<file path="src/rtl/shift_arbiter_if.sv">
// Bundle of requester, shifter and response signals around the shared barrel shifter.
// The arbiter uses the slave modport; the surrounding system uses master.
interface shift_arbiter_if;
  logic        req0_valid;
  logic        req0_ready;
  logic [1:0]  req0_op;
  logic [31:0] req0_data;
  logic [4:0]  req0_amt;

  logic        req1_valid;
  logic        req1_ready;
  logic [1:0]  req1_op;
  logic [31:0] req1_data;
  logic [4:0]  req1_amt;

  logic [31:0] sh_din;
  logic [4:0]  sh_func;
  logic [4:0]  sh_shft_amnt;
  logic [31:0] sh_dout;
  logic        sh_c;

  logic        rsp_valid;
  logic        rsp_ready;
  logic        rsp_id;
  logic [31:0] rsp_data;
  logic        rsp_n;
  logic        rsp_z;
  logic        rsp_c;

  modport slave (
    input  req0_valid, req0_op, req0_data, req0_amt,
    input  req1_valid, req1_op, req1_data, req1_amt,
    input  sh_dout, sh_c, rsp_ready,
    output req0_ready, req1_ready,
    output sh_din, sh_func, sh_shft_amnt,
    output rsp_valid, rsp_id, rsp_data, rsp_n, rsp_z, rsp_c
  );

  modport master (
    output req0_valid, req0_op, req0_data, req0_amt,
    output req1_valid, req1_op, req1_data, req1_amt,
    output sh_dout, sh_c, rsp_ready,
    input  req0_ready, req1_ready,
    input  sh_din, sh_func, sh_shft_amnt,
    input  rsp_valid, rsp_id, rsp_data, rsp_n, rsp_z, rsp_c
  );
endinterface

</file>
<file path="src/rtl/shift_arbiter.sv">
// Round-robin front end for the shared 32-bit barrel shifter; builds rotate-right
// from an SRL pass followed by an SLL pass OR-ed into the accumulator.
module shift_arbiter (
  input  logic            clk,
  input  logic            reset_n,
  shift_arbiter_if.slave  bus
);

  typedef enum logic [1:0] {IDLE, PASS1, PASS2, DONE} state_e;
  typedef enum logic [1:0] {OP_SLL, OP_SRL, OP_SRA, OP_ROR} op_e;

  localparam logic [4:0] FUNC_NONE = 5'h00;
  localparam logic [4:0] FUNC_SLL  = 5'h0C;
  localparam logic [4:0] FUNC_SRL  = 5'h0D;
  localparam logic [4:0] FUNC_SRA  = 5'h0E;

  state_e      state_q, state_d;
  op_e         op_q, op_d;
  logic [31:0] data_q, data_d;
  logic [4:0]  amt_q, amt_d;
  logic        id_q, id_d;
  logic        last_grant_q, last_grant_d;
  logic [31:0] acc_q, acc_d;
  logic        c_q, c_d;
  logic        rsp_valid_q, rsp_valid_d;

  logic        grant0;
  logic        grant1;

  always_comb begin
    grant0 = bus.req0_valid && (!bus.req1_valid || last_grant_q);
    grant1 = bus.req1_valid && (!bus.req0_valid || !last_grant_q);

    bus.req0_ready = reset_n && (state_q == IDLE) && grant0;
    bus.req1_ready = reset_n && (state_q == IDLE) && grant1;

    state_d      = state_q;
    op_d         = op_q;
    data_d       = data_q;
    amt_d        = amt_q;
    id_d         = id_q;
    last_grant_d = last_grant_q;
    acc_d        = acc_q;
    c_d          = c_q;
    rsp_valid_d  = rsp_valid_q;

    bus.sh_din       = 32'h0;
    bus.sh_func      = FUNC_NONE;
    bus.sh_shft_amnt = 5'h0;

    case (state_q)
      IDLE: begin
        if (grant0 || grant1) begin
          op_d         = grant1 ? op_e'(bus.req1_op) : op_e'(bus.req0_op);
          data_d       = grant1 ? bus.req1_data : bus.req0_data;
          amt_d        = grant1 ? bus.req1_amt  : bus.req0_amt;
          id_d         = grant1;
          last_grant_d = grant1;
          state_d      = PASS1;
        end
      end
      PASS1: begin
        bus.sh_din       = data_q;
        bus.sh_shft_amnt = amt_q;
        case (op_q)
          OP_SLL:  bus.sh_func = FUNC_SLL;
          OP_SRA:  bus.sh_func = FUNC_SRA;
          default: bus.sh_func = FUNC_SRL;
        endcase
        acc_d = bus.sh_dout;
        c_d   = (op_q == OP_SRA) ? bus.sh_c : 1'b0;
        // A zero-amount rotate is already complete after the SRL-by-0 pass.
        if (op_q == OP_ROR && amt_q != 5'd0) begin
          state_d = PASS2;
        end else begin
          state_d     = DONE;
          rsp_valid_d = 1'b1;
        end
      end
      PASS2: begin
        bus.sh_din       = data_q;
        bus.sh_func      = FUNC_SLL;
        bus.sh_shft_amnt = (~amt_q) + 5'd1;
        acc_d            = acc_q | bus.sh_dout;
        state_d          = DONE;
        rsp_valid_d      = 1'b1;
      end
      DONE: begin
        if (bus.rsp_ready) begin
          state_d     = IDLE;
          rsp_valid_d = 1'b0;
        end
      end
      default: state_d = IDLE;
    endcase
  end

  always_ff @(posedge clk) begin
    if (!reset_n) begin
      state_q      <= IDLE;
      op_q         <= OP_SLL;
      data_q       <= 32'h0;
      amt_q        <= 5'h0;
      id_q         <= 1'b0;
      last_grant_q <= 1'b1;
      acc_q        <= 32'h0;
      c_q          <= 1'b0;
      rsp_valid_q  <= 1'b0;
    end else begin
      state_q      <= state_d;
      op_q         <= op_d;
      data_q       <= data_d;
      amt_q        <= amt_d;
      id_q         <= id_d;
      last_grant_q <= last_grant_d;
      acc_q        <= acc_d;
      c_q          <= c_d;
      rsp_valid_q  <= rsp_valid_d;
    end
  end

  assign bus.rsp_valid = rsp_valid_q;
  assign bus.rsp_id    = id_q;
  assign bus.rsp_data  = acc_q;
  assign bus.rsp_n     = acc_q[31];
  assign bus.rsp_z     = (acc_q == 32'h0);
  assign bus.rsp_c     = c_q;

endmodule
</file>
<file path="src/flat_wrapper.sv">
// flat-port wrapper written by rule: the top's interface ports become plain ports
module shift_arbiter_flat 
  (clk, reset_n, bus_req0_valid, bus_req0_op, bus_req0_data, bus_req0_amt, bus_req1_valid, bus_req1_op, bus_req1_data, bus_req1_amt, bus_sh_dout, bus_sh_c, bus_rsp_ready, bus_req0_ready, bus_req1_ready, bus_sh_din, bus_sh_func, bus_sh_shft_amnt, bus_rsp_valid, bus_rsp_id, bus_rsp_data, bus_rsp_n, bus_rsp_z, bus_rsp_c);
  shift_arbiter_if bus_i ();
  input  logic clk;
  input  logic reset_n;
  input wire logic [$bits(bus_i.req0_valid)-1:0] bus_req0_valid;
  input wire logic [$bits(bus_i.req0_op)-1:0] bus_req0_op;
  input wire logic [$bits(bus_i.req0_data)-1:0] bus_req0_data;
  input wire logic [$bits(bus_i.req0_amt)-1:0] bus_req0_amt;
  input wire logic [$bits(bus_i.req1_valid)-1:0] bus_req1_valid;
  input wire logic [$bits(bus_i.req1_op)-1:0] bus_req1_op;
  input wire logic [$bits(bus_i.req1_data)-1:0] bus_req1_data;
  input wire logic [$bits(bus_i.req1_amt)-1:0] bus_req1_amt;
  input wire logic [$bits(bus_i.sh_dout)-1:0] bus_sh_dout;
  input wire logic [$bits(bus_i.sh_c)-1:0] bus_sh_c;
  input wire logic [$bits(bus_i.rsp_ready)-1:0] bus_rsp_ready;
  output wire logic [$bits(bus_i.req0_ready)-1:0] bus_req0_ready;
  output wire logic [$bits(bus_i.req1_ready)-1:0] bus_req1_ready;
  output wire logic [$bits(bus_i.sh_din)-1:0] bus_sh_din;
  output wire logic [$bits(bus_i.sh_func)-1:0] bus_sh_func;
  output wire logic [$bits(bus_i.sh_shft_amnt)-1:0] bus_sh_shft_amnt;
  output wire logic [$bits(bus_i.rsp_valid)-1:0] bus_rsp_valid;
  output wire logic [$bits(bus_i.rsp_id)-1:0] bus_rsp_id;
  output wire logic [$bits(bus_i.rsp_data)-1:0] bus_rsp_data;
  output wire logic [$bits(bus_i.rsp_n)-1:0] bus_rsp_n;
  output wire logic [$bits(bus_i.rsp_z)-1:0] bus_rsp_z;
  output wire logic [$bits(bus_i.rsp_c)-1:0] bus_rsp_c;
  assign bus_i.req0_valid = bus_req0_valid;
  assign bus_i.req0_op = bus_req0_op;
  assign bus_i.req0_data = bus_req0_data;
  assign bus_i.req0_amt = bus_req0_amt;
  assign bus_i.req1_valid = bus_req1_valid;
  assign bus_i.req1_op = bus_req1_op;
  assign bus_i.req1_data = bus_req1_data;
  assign bus_i.req1_amt = bus_req1_amt;
  assign bus_i.sh_dout = bus_sh_dout;
  assign bus_i.sh_c = bus_sh_c;
  assign bus_i.rsp_ready = bus_rsp_ready;
  assign bus_req0_ready = bus_i.req0_ready;
  assign bus_req1_ready = bus_i.req1_ready;
  assign bus_sh_din = bus_i.sh_din;
  assign bus_sh_func = bus_i.sh_func;
  assign bus_sh_shft_amnt = bus_i.sh_shft_amnt;
  assign bus_rsp_valid = bus_i.rsp_valid;
  assign bus_rsp_id = bus_i.rsp_id;
  assign bus_rsp_data = bus_i.rsp_data;
  assign bus_rsp_n = bus_i.rsp_n;
  assign bus_rsp_z = bus_i.rsp_z;
  assign bus_rsp_c = bus_i.rsp_c;
  shift_arbiter u_core (.clk(clk), .reset_n(reset_n), .bus(bus_i));
endmodule
</file>
<file path="config.mk">
export PLATFORM = ihp-sg13g2
export DESIGN_NAME = shift_arbiter_flat
export DESIGN_NICKNAME = d
export VERILOG_FILES = /design/src/rtl/shift_arbiter_if.sv /design/src/rtl/shift_arbiter.sv /design/src/flat_wrapper.sv
export SDC_FILE = /design/constraint.sdc
export NUM_CORES = 1
export LEC_CHECK = 0
export BUFFER_PORTS_ARGS = -buffer_cell sg13g2_buf_1
export CAP_MARGIN = 20
export CORE_UTILIZATION = 55
export DETAILED_ROUTE_END_ITERATION = 8
export PLACE_DENSITY = 0.88
export SETUP_SLACK_MARGIN = 0.05
export SYNTH_ARGS = -nofsm -noshare
export SYNTH_HDL_FRONTEND = slang
export SYNTH_SLANG_ARGS = --single-unit
</file>
<file path="constraint.sdc">
create_clock -name clk -period 2.36 [get_ports clk]
set_input_delay 0.118 -clock clk [delete_from_list [all_inputs] [get_ports clk]]
set_output_delay 0.118 -clock clk [all_outputs]
set_load 0.03 [all_outputs]
</file>
# Word level (Yosys, flattened, before mapping)

Index checks and enable logic that the tools add are counted.

Memory bits (read-only): 0
Register bits after elaboration: 77
Word-level logic and storage cells: 58
Memories: 0
Input port bits: 116
RAM bits: 0
Bits in latches: 0

Multipliers: 0
Shifts and indexed selects: 0
Reductions and logical operators: 22
Equality and inequality tests: 8
Multiplexer cells: 16
Bitwise gates (word level): 2
$add $sub $neg: 1
Magnitude comparators: 0
Divide/modulo/power cells: 0

Operator list:

| cell                | count |
|---|---|
| $mux 32             | 2 |
| $pmux 32 s2         | 1 |
| $logic_not 32->1    | 1 |
| $or 32x32->32       | 1 |
| $pmux 5 s2          | 2 |
| $eq 2x2->1 const B  | 4 |
| $pmux 2 s4          | 1 |
| $logic_and 1x1->1   | 6 |
| $mux 2              | 3 |
| $ne 2x2->1 const B  | 3 |
| $add 5x1->5 const B | 1 |
| $mux 5              | 1 |
| $not 5->5           | 1 |
| $reduce_bool 5->1   | 1 |
| $logic_not 2->1     | 2 |
| $mux 1              | 4 |
| $pmux 2 s2          | 1 |
| $reduce_and 2->1    | 2 |
| $logic_not 1->1     | 3 |
| $logic_or 1x1->1    | 3 |
| $pmux 1 s3          | 1 |
| $reduce_and 3->1    | 1 |
| $reduce_bool 3->1   | 1 |
| $eq 2x1->1 const B  | 1 |
| 2 further kinds     | 2 |

# Longest topological paths before layout

Gate-level depths: netlist of run 1.

Depth after elaboration: 6
Mapped depth: 7

# Least setup slack after synthesis of run 1

No wires, ideal clock.

Path kind: reg-to-output
Start: register u_core.last_grant_q
End: output bus_req1_ready
Data required time: 2.242 ns
Buffers on the path: 2
Path slack: 1.328 ns
Stages on the path, launching flop included: 6
Data arrival time: 0.914 ns
Cells stage by stage: dfrbpq_1 > nand2_1 > buf_2 > nand2_1 > buf_2 > nor4_1

Word-level cells in the longest chain between the ends: 4

Ends and longest elaborated chain:

| element                  | line                 | source |
|---|---|---|
| start: declaration       | shift_arbiter.sv:22  | `logic last_grant_q, last_grant_d;` |
| start signal: assignment | shift_arbiter.sv:115 | `last_grant_q <= last_grant_d;` |
| $logic_not 1->1          | shift_arbiter.sv:32  | `grant1 = bus.req1_valid && (!bus.req0_valid \|\| !last_grant_q);` |
| $logic_or 1x1->1         | shift_arbiter.sv:32  |  |
| $logic_and 1x1->1        | shift_arbiter.sv:32  |  |
| $logic_and 1x1->1        | shift_arbiter.sv:35  | `bus.req1_ready = reset_n && (state_q == IDLE) && grant1;` |
| end: declaration         | flat_wrapper.sv:19   | `output wire logic [$bits(bus_i.req1_ready)-1:0] bus_req1_ready;` |

No other way between the ends.

# Worst setup path in the final report of run 1

Start: register u_core.state_q[1]
End: output bus_sh_din[18]

Word-level cells in the longest chain between the ends: 3

Ends and longest elaborated chain:

| element                                  | line                 | source |
|---|---|---|
| start: declaration                       | shift_arbiter.sv:17  | `state_e state_q, state_d;` |
| start signal: assignment                 | shift_arbiter.sv:110 | `state_q <= state_d;` |
| $eq 2x2->1 or $eq 2x1->1 (tied branches) | shift_arbiter.sv:51  | `case (state_q)` |
| $reduce_or 2->1 (no source line) (*)     | -                    |  |
| $mux 32 (*)                              | shift_arbiter.sv:51  |  |
| end: declaration                         | flat_wrapper.sv:20   | `output wire logic [$bits(bus_i.sh_din)-1:0] bus_sh_din;` |

Every way passes the cells marked *; elsewhere a longest branch is shown, timed or not.

==> impl_metrics.json, run 1 <==
{
  "status": "complete, but fails checks",
  "violations": "max-fanout violations",
  "synth_compound_area_frac": 0.2589,
  "hold_viol": 0,
  "vias": 4660,
  "grt_max_degree": 17,
  "synth_comb_area_leader": "compound AO/OA/AOI/OAI gates",
  "yosys-top-cells-count": "a21oi_1, dfrbpq_1, o21ai_1, a21oi_2, and3_1",
  "ant_nets": 0,
  "layout_worst_path_cycle_share": 0.7522,
  "ys_seq_area_frac": 0.4612,
  "fp.dieH_um": 157.0,
  "syn_to_final_growth_pct": 30.18,
  "rsz0062_at_grt": "no",
  "drt_pre_antenna_iters": 5,
  "diodes": 0,
  "htree_levels": 4,
  "grt_pass1_wl_um": 30940,
  "maxUsedRoutingLayer": "Metal4",
  "fin_tns_setup_ns": 0,
  "cts_resized": 0,
  "cts_tree": "built",
  "period_minus_slack_ns": 1.775,
  "pwr_density_cell_nw_per_um2": 325.5,
  "postCtsSetupBuffers": 0,
  "crit_top_cell": "buf_1",
  "numPortBuffers": 195,
  "cts_made_buffers": 17,
  "drv_cap": 0,
  "clock_path_buffers": 2,
  "grtUsageTotal": 0.1110,
  "slowest_delay_ns": 0.20,
  "drive_above_1_share": 0.07426,
  "leakage_uw": 0.2928,
  "overflow": 0,
  "syn_inst": 484,
  "cp.arrival_ns": 1.66,
  "cts.sinks": 77,
  "synth-seq-cells": 77,
  "hpwl_um": 16160,
  "slew_violations": 0,
  "die_area_um2": 24640,
  "ir_drop_v": 0.005645,
  "start_util": 0.5749,
  "clk_latency_ns": 0.33,
  "wl_um": 20500,
  "synth_xor_area_frac": 0.001775,
  "slew_headroom": 0.8612,
  "worstSetupPathType": "reg -> out",
  "metal3_length_um": 8285,
  "end_kind": "primary output",
  "worst_ep_required_time_ns": 2.24,
  "well_tap_count": 0,
  "die_x_um": 157.0,
  "muxShareOfSynthArea": 0,
  "cpLargestDelayFamily": "buffers and inverters",
  "setup_violations": 0,
  "core_um2": 14230,
  "synth_top_area_share": 0.4612,
  "io_pins": 197,
  "viasPerCell": 5.767,
  "synth.area.top_cells": "dfrbpq_1, a21oi_1, a21oi_2, and3_1, o21ai_1",
  "clkSlewWorstSetupHoldPaths_ns": 0.03,
  "metal2_length_um": 11300,
  "synth-simple-area-share": 0.1752,
  "crit_fanout": 8,
  "path_buf_inv": 4,
  "path_cells": "buf_1 -> nand2b_1 -> nand2_2 -> buf_1 -> buf_1 -> and2_1 -> buf_1",
  "drv_fanout": 1,
  "num-nets-final": 923,
  "drc": 0,
  "syn_area_um2": 8181,
  "synth_top_cell_by_area": "dfrbpq_1",
  "grt_pass1_vias": 4507,
  "synth_area_per_cell_um2": 16.90,
  "crit_path_top_delay_cell": "dfrbpq_1",
  "cp-start-kind": "flop",
  "place_congestion": 0.5970,
  "skew_ns": 0.006564,
  "antenna_found_initial": 0,
  "fmax_ghz": 0.5633,
  "synth.distinct_cells": 31,
  "metal4_length_um": 912,
  "cts-root-buf": "buf_4",
  "postLayoutCoreUtil": 0.7484,
  "tightest_slew_ns": 0.3480,
  "yosysWarnings": 1,
  "drt_iter0_markers": 316,
  "worstHoldPathType": "in -> reg",
  "wl_per_cell_um": 25.37,
  "num_rows": 31,
  "synth_ff_type": "dfrbpq_1"
}
-- stage by stage --
step / instance area (um2) / worst slack [ns] / power, uW / instances / hold slack [ns]
6_report: 10650 / 0.5848 / 3467 / 808 / 0.01790
2_1_floorplan: 8733 / 1.328 / 2466 / 560 / 0.2323
3_3_place_gp: 9769 / 0.9459 / 2566 / 759 / 0.3035
3_5_place_dp: 9769 / 0.8611 / 2593 / 759 / 0.3023
5_1_grt: 10650 / 0.3824 / 3610 / 808 / 0.002443
4_1_cts: 10570 / 0.5612 / 3471 / 803 / 0.001070
-- flip-flops by register name, summed over array words and instances (netlist names), 2 cells and up --
name,count
u_core.amt_q,5
u_core.bus.rsp_data,32
u_core.op_q,2
u_core.state_q,2
u_core.data_q,32
-- per-layer routing --
layer / vias up / GRT usage
Metal5: - / 0
Metal4: 0 / 0.001298
Metal3: 175 / 0.1508
Metal2: 2131 / 0.3103
Metal1: 2354 / -
-- placed cells by master, fill, tap and decap left out, drive strengths merged --
cell type    synthesis  routed
xor2                 1       1
nand3                1       1
o21ai               49      49
and3                40      40
and2                33      33
nor2b                2       2
a221oi               1       1
a22oi               35      35
tielo                1       1
a21oi              117     117
dlygate4sd3          0      29
nor2                21      21
nand2                7       7
nand2b               6       6
tiehi                1      77
or4                  1       1
nor3                 2       2
inv                  5       8
buf                 54     270
and4                 1       1
dfrbpq              77      77
nand4                2       2
or2                 18      18
nor4                 9       9
-- worst min-delay path, delay by kind of cell --
family	cells	cell delay, ns
buffers and inverters	1	0.05
AO/OA/AOI/OAI	2	0.14
-- cell type report --
| type | count | area [um2] |
|---|---|---|
| clock buffer | 17 | 391.9 |
| clock inverter | 3 | 16.33 |
| fill | 635 | 3580 |
| inverter | 5 | 27.22 |
| multi-input combinational | 346 | 3567 |
| sequential | 77 | 3772 |
| tie | 78 | 566.1 |
| timing repair buffer | 282 | 2310 |
-- power by group --
part | total [uW] | switching, uW | internal (uW)
Sequential | 1990 | 65.0 | 1920
Clock | 850 | 336 | 514
Combinational | 629 | 401 | 228
Total | 3470 | 802 | 2660
-- repair_timing --
action	in CTS	in global routing
endpoints found under the hold margin	24	5
setup endpoints to repair	0	0
hold buffers	24	5
-- logic make-up after synthesis --
kind of cell,after synthesis
other,2
AO/OA/AOI/OAI,202
AND/OR/NAND/NOR,143
flip-flops,77
buffers and inverters,59
XOR/XNOR,1
-- worst paths after layout --
| path | from | endpoint | slack [ns] | depth (start not counted) |
|---|---|---|---|---|
| worst min-delay path | bus_req0_amt[0] | u_core.amt_q[0]$_SDFFE_PN0P_ | 0.02 | 3 |
| worst max-delay path | u_core.state_q[1]$_SDFFE_PN0P_ | bus_sh_din[18] | 0.58 | 7 |
| worst max register to register | u_core.state_q[0]$_SDFFE_PN0P_ | u_core.data_q[13]$_SDFFE_PN0P_ | 0.83 | 8 |
| worst min register to register | u_core.bus.rsp_id$_SDFFE_PN0P_ | u_core.bus.rsp_id$_SDFFE_PN0P_ | 0.32 | 2 |
No activity file was read; power rests on OpenSTA's default activity.
==> inputs of run 2 (changes only) <==
- CORE_UTILIZATION: 55 -> 51
- PLACE_DENSITY: 0.88 -> 0.83
- clock period: 2.36 -> 1.7 ns (I/O delays scaled with it)
==> impl_metrics.json, run 2 (synthesis gave the netlist of run 1 again) <==
{
  "status": "complete, but fails checks",
  "violations": "max-fanout violations",
  "skew_ns": 0.001751,
  "cp-start-kind": "flop",
  "ir_drop_v": 0.01108,
  "layout_worst_path_cycle_share": 0.8850,
  "worstSetupPathType": "reg -> out",
  "rsz0062_at_grt": "no",
  "crit_fanout": 8,
  "diodes": 0,
  "grt_pass1_wl_um": 33620,
  "end_kind": "primary output",
  "final_area_um2": 11390,
  "hpwl_um": 16070,
  "worst_ep_required_time_ns": 1.62,
  "vias": 4915,
  "ant_nets": 0,
  "fmax_ghz": 0.6647,
  "metal3_length_um": 9326,
  "slew_violations": 0,
  "overflow": 0,
  "cp.arrival_ns": 1.42,
  "place_area_um2": 9839,
  "hold_viol": 0,
  "drt_iter0_markers": 296,
  "crit_top_cell": "buf_1",
  "setup_violations": 0,
  "die_area_um2": 26130,
  "num-nets-final": 973,
  "core_um2": 15750,
  "grt_max_degree": 17,
  "cts.sinks": 77,
  "drv_cap": 0,
  "slowest_delay_ns": 0.23,
  "fin_tns_setup_ns": 0,
  "period_minus_slack_ns": 1.505,
  "layout_commonest_cell": "buf_1",
  "die_x_um": 161.7,
  "start_util": 0.5195,
  "most-common-layout-cells": "buf_1, a21oi_1, dfrbpq_1, tiehi, dlygate4sd3_1",
  "metal2_length_um": 11400,
  "path_cells": "nand2b_2 -> nand2_2 -> buf_2 -> buf_1 -> and2_1 -> buf_1",
  "numPortBuffers": 195,
  "place_congestion": 0.5735,
  "htree_levels": 4,
  "drc": 0,
  "stdcell_count": 858,
  "drive_above_1_share": 0.07576,
  "postLayoutCoreUtil": 0.7232,
  "tightest_slew_ns": 0.2514,
  "dp_cells": 768,
  "antenna_found_initial": 0,
  "cts-root-buf": "buf_4",
  "leakage_uw": 0.3605,
  "clkSlewWorstSetupHoldPaths_ns": 0.03,
  "drt_pre_antenna_iters": 4,
  "num_rows": 33,
  "viasPerCell": 5.728,
  "well_tap_count": 0,
  "worstHoldPathType": "in -> reg",
  "clk_latency_ns": 0.33,
  "syn_to_final_growth_pct": 39.21,
  "crit_path_top_delay_cell": "dfrbpq_1",
  "fp.dieH_um": 161.7,
  "io_pins": 197,
  "wl_per_cell_um": 25.57,
  "clock_path_buffers": 2,
  "grtUsageTotal": 0.1131,
  "pwr_density_cell_nw_per_um2": 430.4,
  "cts_made_buffers": 17,
  "drv_fanout": 1,
  "wl_um": 21940,
  "grt_pass1_vias": 4808,
  "cts_tree": "built",
  "metal4_length_um": 1217,
  "slew_headroom": 0.8997
}
-- run 2: power by group --
group	switching [uW]	internal [uW]
sequential	92.3	2670
combinational	570	375
clock	480	714
-- run 2: timing repair --
action	in CTS	in global routing
setup endpoints to repair	11	17
gates resized for setup	0	2
hold endpoints to repair	68	1
hold buffers	68	1
setup buffers	1	0
-- run 2: through the flow --
stage / power, uW / hold slack [ns] / setup slack [ns]
finish: 4901 / 0.01517 / 0.1955
global route: 5095 / 0.0001056 / 0.07813
CTS: 4896 / 0.004344 / 0.07950
detailed placement: 3604 / 0.2723 / 0.3832
global placement: 3572 / 0.2673 / 0.4555
floorplan: 3423 / 0.1993 / 0.7006
-- run 2: worst paths after layout --
| kind | cells after the start | endpoint | startpoint | slack [ns] |
|---|---|---|---|---|
| worst max-delay path | 6 | bus_sh_din[24] | u_core.state_q[1]$_SDFFE_PN0P_ | 0.20 |
| worst min register to register | 2 | u_core.bus.rsp_c$_SDFFE_PN0P_ | u_core.bus.rsp_c$_SDFFE_PN0P_ | 0.33 |
| worst min-delay path | 4 | u_core.data_q[21]$_SDFFE_PN0P_ | bus_req1_data[21] | 0.02 |
| worst max register to register | 6 | u_core.bus.rsp_data[2]$_SDFFE_PN0P_ | u_core.state_q[0]$_SDFFE_PN0P_ | 0.34 |
-- run 2: worst max-delay path: cells and delay by family, from the launching register on --
kind	cells	cell delay [ns]
buf+inv	3	0.47
flops	1	0.23
simple gates	3	0.39
-- run 2: final cells by class --
| class | instances | area (um2) |
|---|---|---|
| Clock buffer | 17 | 391.9 |
| Sequential cell | 77 | 3772 |
| Timing Repair Buffer | 332 | 3043 |
| Inverter | 5 | 27.22 |
| Tie cell | 78 | 566.1 |
| Fill cell | 693 | 4358 |
| Clock inverter | 3 | 16.33 |
| Multi-Input combinational cell | 346 | 3573 |
-- run 2: metal layers --
layer	global-route usage	vias up	share of wire
Metal4	0.005731	0	0.055
Metal5	0	-	0
Metal1	-	2462	-
Metal2	0.3011	2234	0.52
Metal3	0.1625	219	0.43
==> inputs of run 3 (changes only) <==
- CELL_PAD_IN_SITES_DETAIL_PLACEMENT: default -> 0
- CELL_PAD_IN_SITES_GLOBAL_PLACEMENT: default -> 2
- CORE_UTILIZATION: 51 -> 32
- PLACE_DENSITY: 0.83 -> default
- PLACE_DENSITY_LB_ADDON: default -> 0.1
==> impl_metrics.json, run 3 (synthesis gave the netlist of run 1 again) <==
{
  "fin_hold_ws_ns": 0.01666,
  "metal4_length_um": 290,
  "io_pins": 197,
  "worstHoldPathType": "in -> reg",
  "metal3_length_um": 9513,
  "num-nets-final": 924,
  "slowest_delay_ns": 0.23,
  "core_um2": 24700,
  "cts.sinks": 77,
  "setup_violations": 0,
  "cp-start-kind": "flop",
  "end_kind": "primary output",
  "tightest_slew_ns": 0.2381,
  "die_area_um2": 37980,
  "worstSetupPathType": "reg -> out",
  "cts_made_buffers": 17,
  "drt_iter0_markers": 267,
  "syn_to_final_growth_pct": 34.15,
  "worst_ep_required_time_ns": 1.62,
  "rr_worst_depth": 7,
  "fp.dieH_um": 194.9,
  "crit_fanout": 8,
  "viasPerCell": 5.382,
  "ant_nets": 0,
  "start_util": 0.3313,
  "drive_above_1_share": 0.08653,
  "clock_path_buffers": 2,
  "status": "complete, but fails checks",
  "slew_headroom": 0.9050,
  "cp.arrival_ns": 1.40,
  "layout_commonest_cell": "buf_1",
  "grt_max_degree": 17,
  "wl_per_cell_um": 26.14,
  "rsz0062_at_grt": "no",
  "layout_worst_path_cycle_share": 0.8742,
  "crit_path_top_delay_cell": "dfrbpq_1",
  "postCtsSetupBuffers": 0,
  "postLayoutCoreUtil": 0.4444,
  "leakage_uw": 0.9058,
  "cts-root-buf": "buf_8",
  "drv_cap": 0,
  "violations": "max-fanout violations",
  "fmax_ghz": 0.6729,
  "overflow": 0,
  "ir_drop_v": 0.006070,
  "most-common-layout-cells": "buf_1, a21oi_1, dfrbpq_1, tiehi, o21ai_1",
  "wl_um": 21150,
  "slew_violations": 0,
  "drt_pre_antenna_iters": 4,
  "grtUsageTotal": 0.07530,
  "well_tap_count": 0,
  "num_rows": 41,
  "grt_pass1_wl_um": 32800,
  "numPortBuffers": 195,
  "grt_pass1_vias": 4793,
  "path_cells": "nand2b_2 -> nand2_2 -> buf_1 -> buf_1 -> and2_1 -> buf_1",
  "drv_fanout": 1,
  "pwr_density_cell_nw_per_um2": 513.7,
  "hold_depth": 3,
  "crit_top_cell": "buf_1",
  "drc": 0,
  "hold_viol": 0,
  "htree_levels": 4,
  "diodes": 0,
  "period_minus_slack_ns": 1.486,
  "fin_tns_setup_ns": 0,
  "skew_ns": 0.01555,
  "fillers": 1581,
  "vias": 4354,
  "die_x_um": 194.9,
  "metal2_length_um": 11350,
  "hpwl_um": 17480,
  "antenna_found_initial": 0,
  "clk_latency_ns": 0.30,
  "cts_tree": "built",
  "clkSlewWorstSetupHoldPaths_ns": 0.03,
  "place_congestion": 0.5577
}
[run 3: changes by cell type in the layout (fill, tap and decap cells not counted)]
| cell | delta |
|---|---|
| dlygate4sd3_1 | -48 |
| buf_16 | +16 |
| buf_1 | -4 |
| nand2b_1 | -1 |
| nor2b_2 | +1 |
| nor2b_1 | -1 |
| buf_2 | +2 |
| buf_8 | -15 |
| nand2b_2 | +1 |
[run 3: path summary, 6_finish.rpt]
kind | from | to | slack [ns]
worst max-delay path | u_core.state_q[0]$_SDFFE_PN0P_ | bus_sh_din[13] | 0.21
worst min-delay path | bus_req0_data[12] | u_core.data_q[12]$_SDFFE_PN0P_ | 0.02
worst max register to register | u_core.state_q[1]$_SDFFE_PN0P_ | u_core.bus.rsp_data[12]$_SDFFE_PN0P_ | 0.36
worst min register to register | u_core.bus.rsp_id$_SDFFE_PN0P_ | u_core.bus.rsp_id$_SDFFE_PN0P_ | 0.31
[run 3: per-stage QoR]
step	instance area [um2]	power [uW]	setup WS [ns]	cells
after floorplan	8733	3423	0.7006	560
after global placement	9849	3611	0.4480	768
after detailed placement	9849	3624	0.4020	768
after CTS	10920	5695	0.05954	807
after global routing	10980	5880	0.05256	809
final	10980	5638	0.2139	809
[run 3: worst max-delay path, delay by kind of cell, from the launching register on]
family,cells,cell delay (ns)
DFF,1,0.23
and+or+nand+nor,3,0.39
buffers and inverters,3,0.48
[run 3: where the power goes]
part	internal (uW)	switching (uW)	total [uW]
logic	319	549	867
registers	2670	86.0	2760
clock network	1410	599	2010
total	4400	1230	5640
[run 3: area by class of cell]
cell class | count | area, um2 | share of cell area
Clock buffer | 17 | 749.3 | 0.06828
Clock inverter | 3 | 16.33 | 0.001488
Inverter | 5 | 27.22 | 0.002480
Multi-Input combinational cell | 346 | 3582 | 0.3263
Sequential cell | 77 | 3772 | 0.3437
Tie cell | 78 | 566.1 | 0.05158
Timing Repair Buffer | 283 | 2263 | 0.2062
[run 3: timing repair]
| action | in CTS | in global routing |
|---|---|---|
| hold endpoints to repair | 19 | 2 |
| gates resized for setup | 0 | 5 |
| setup endpoints to repair | 0 | 26 |
| hold buffers | 19 | 2 |
[run 3: metal layers]
layer	part of all wire	up-vias	GRT usage
Metal1	-	2357	-
Metal5	0	-	0
Metal2	0.54	1941	0.1875
Metal3	0.45	56	0.1209
Metal4	0.014	0	0
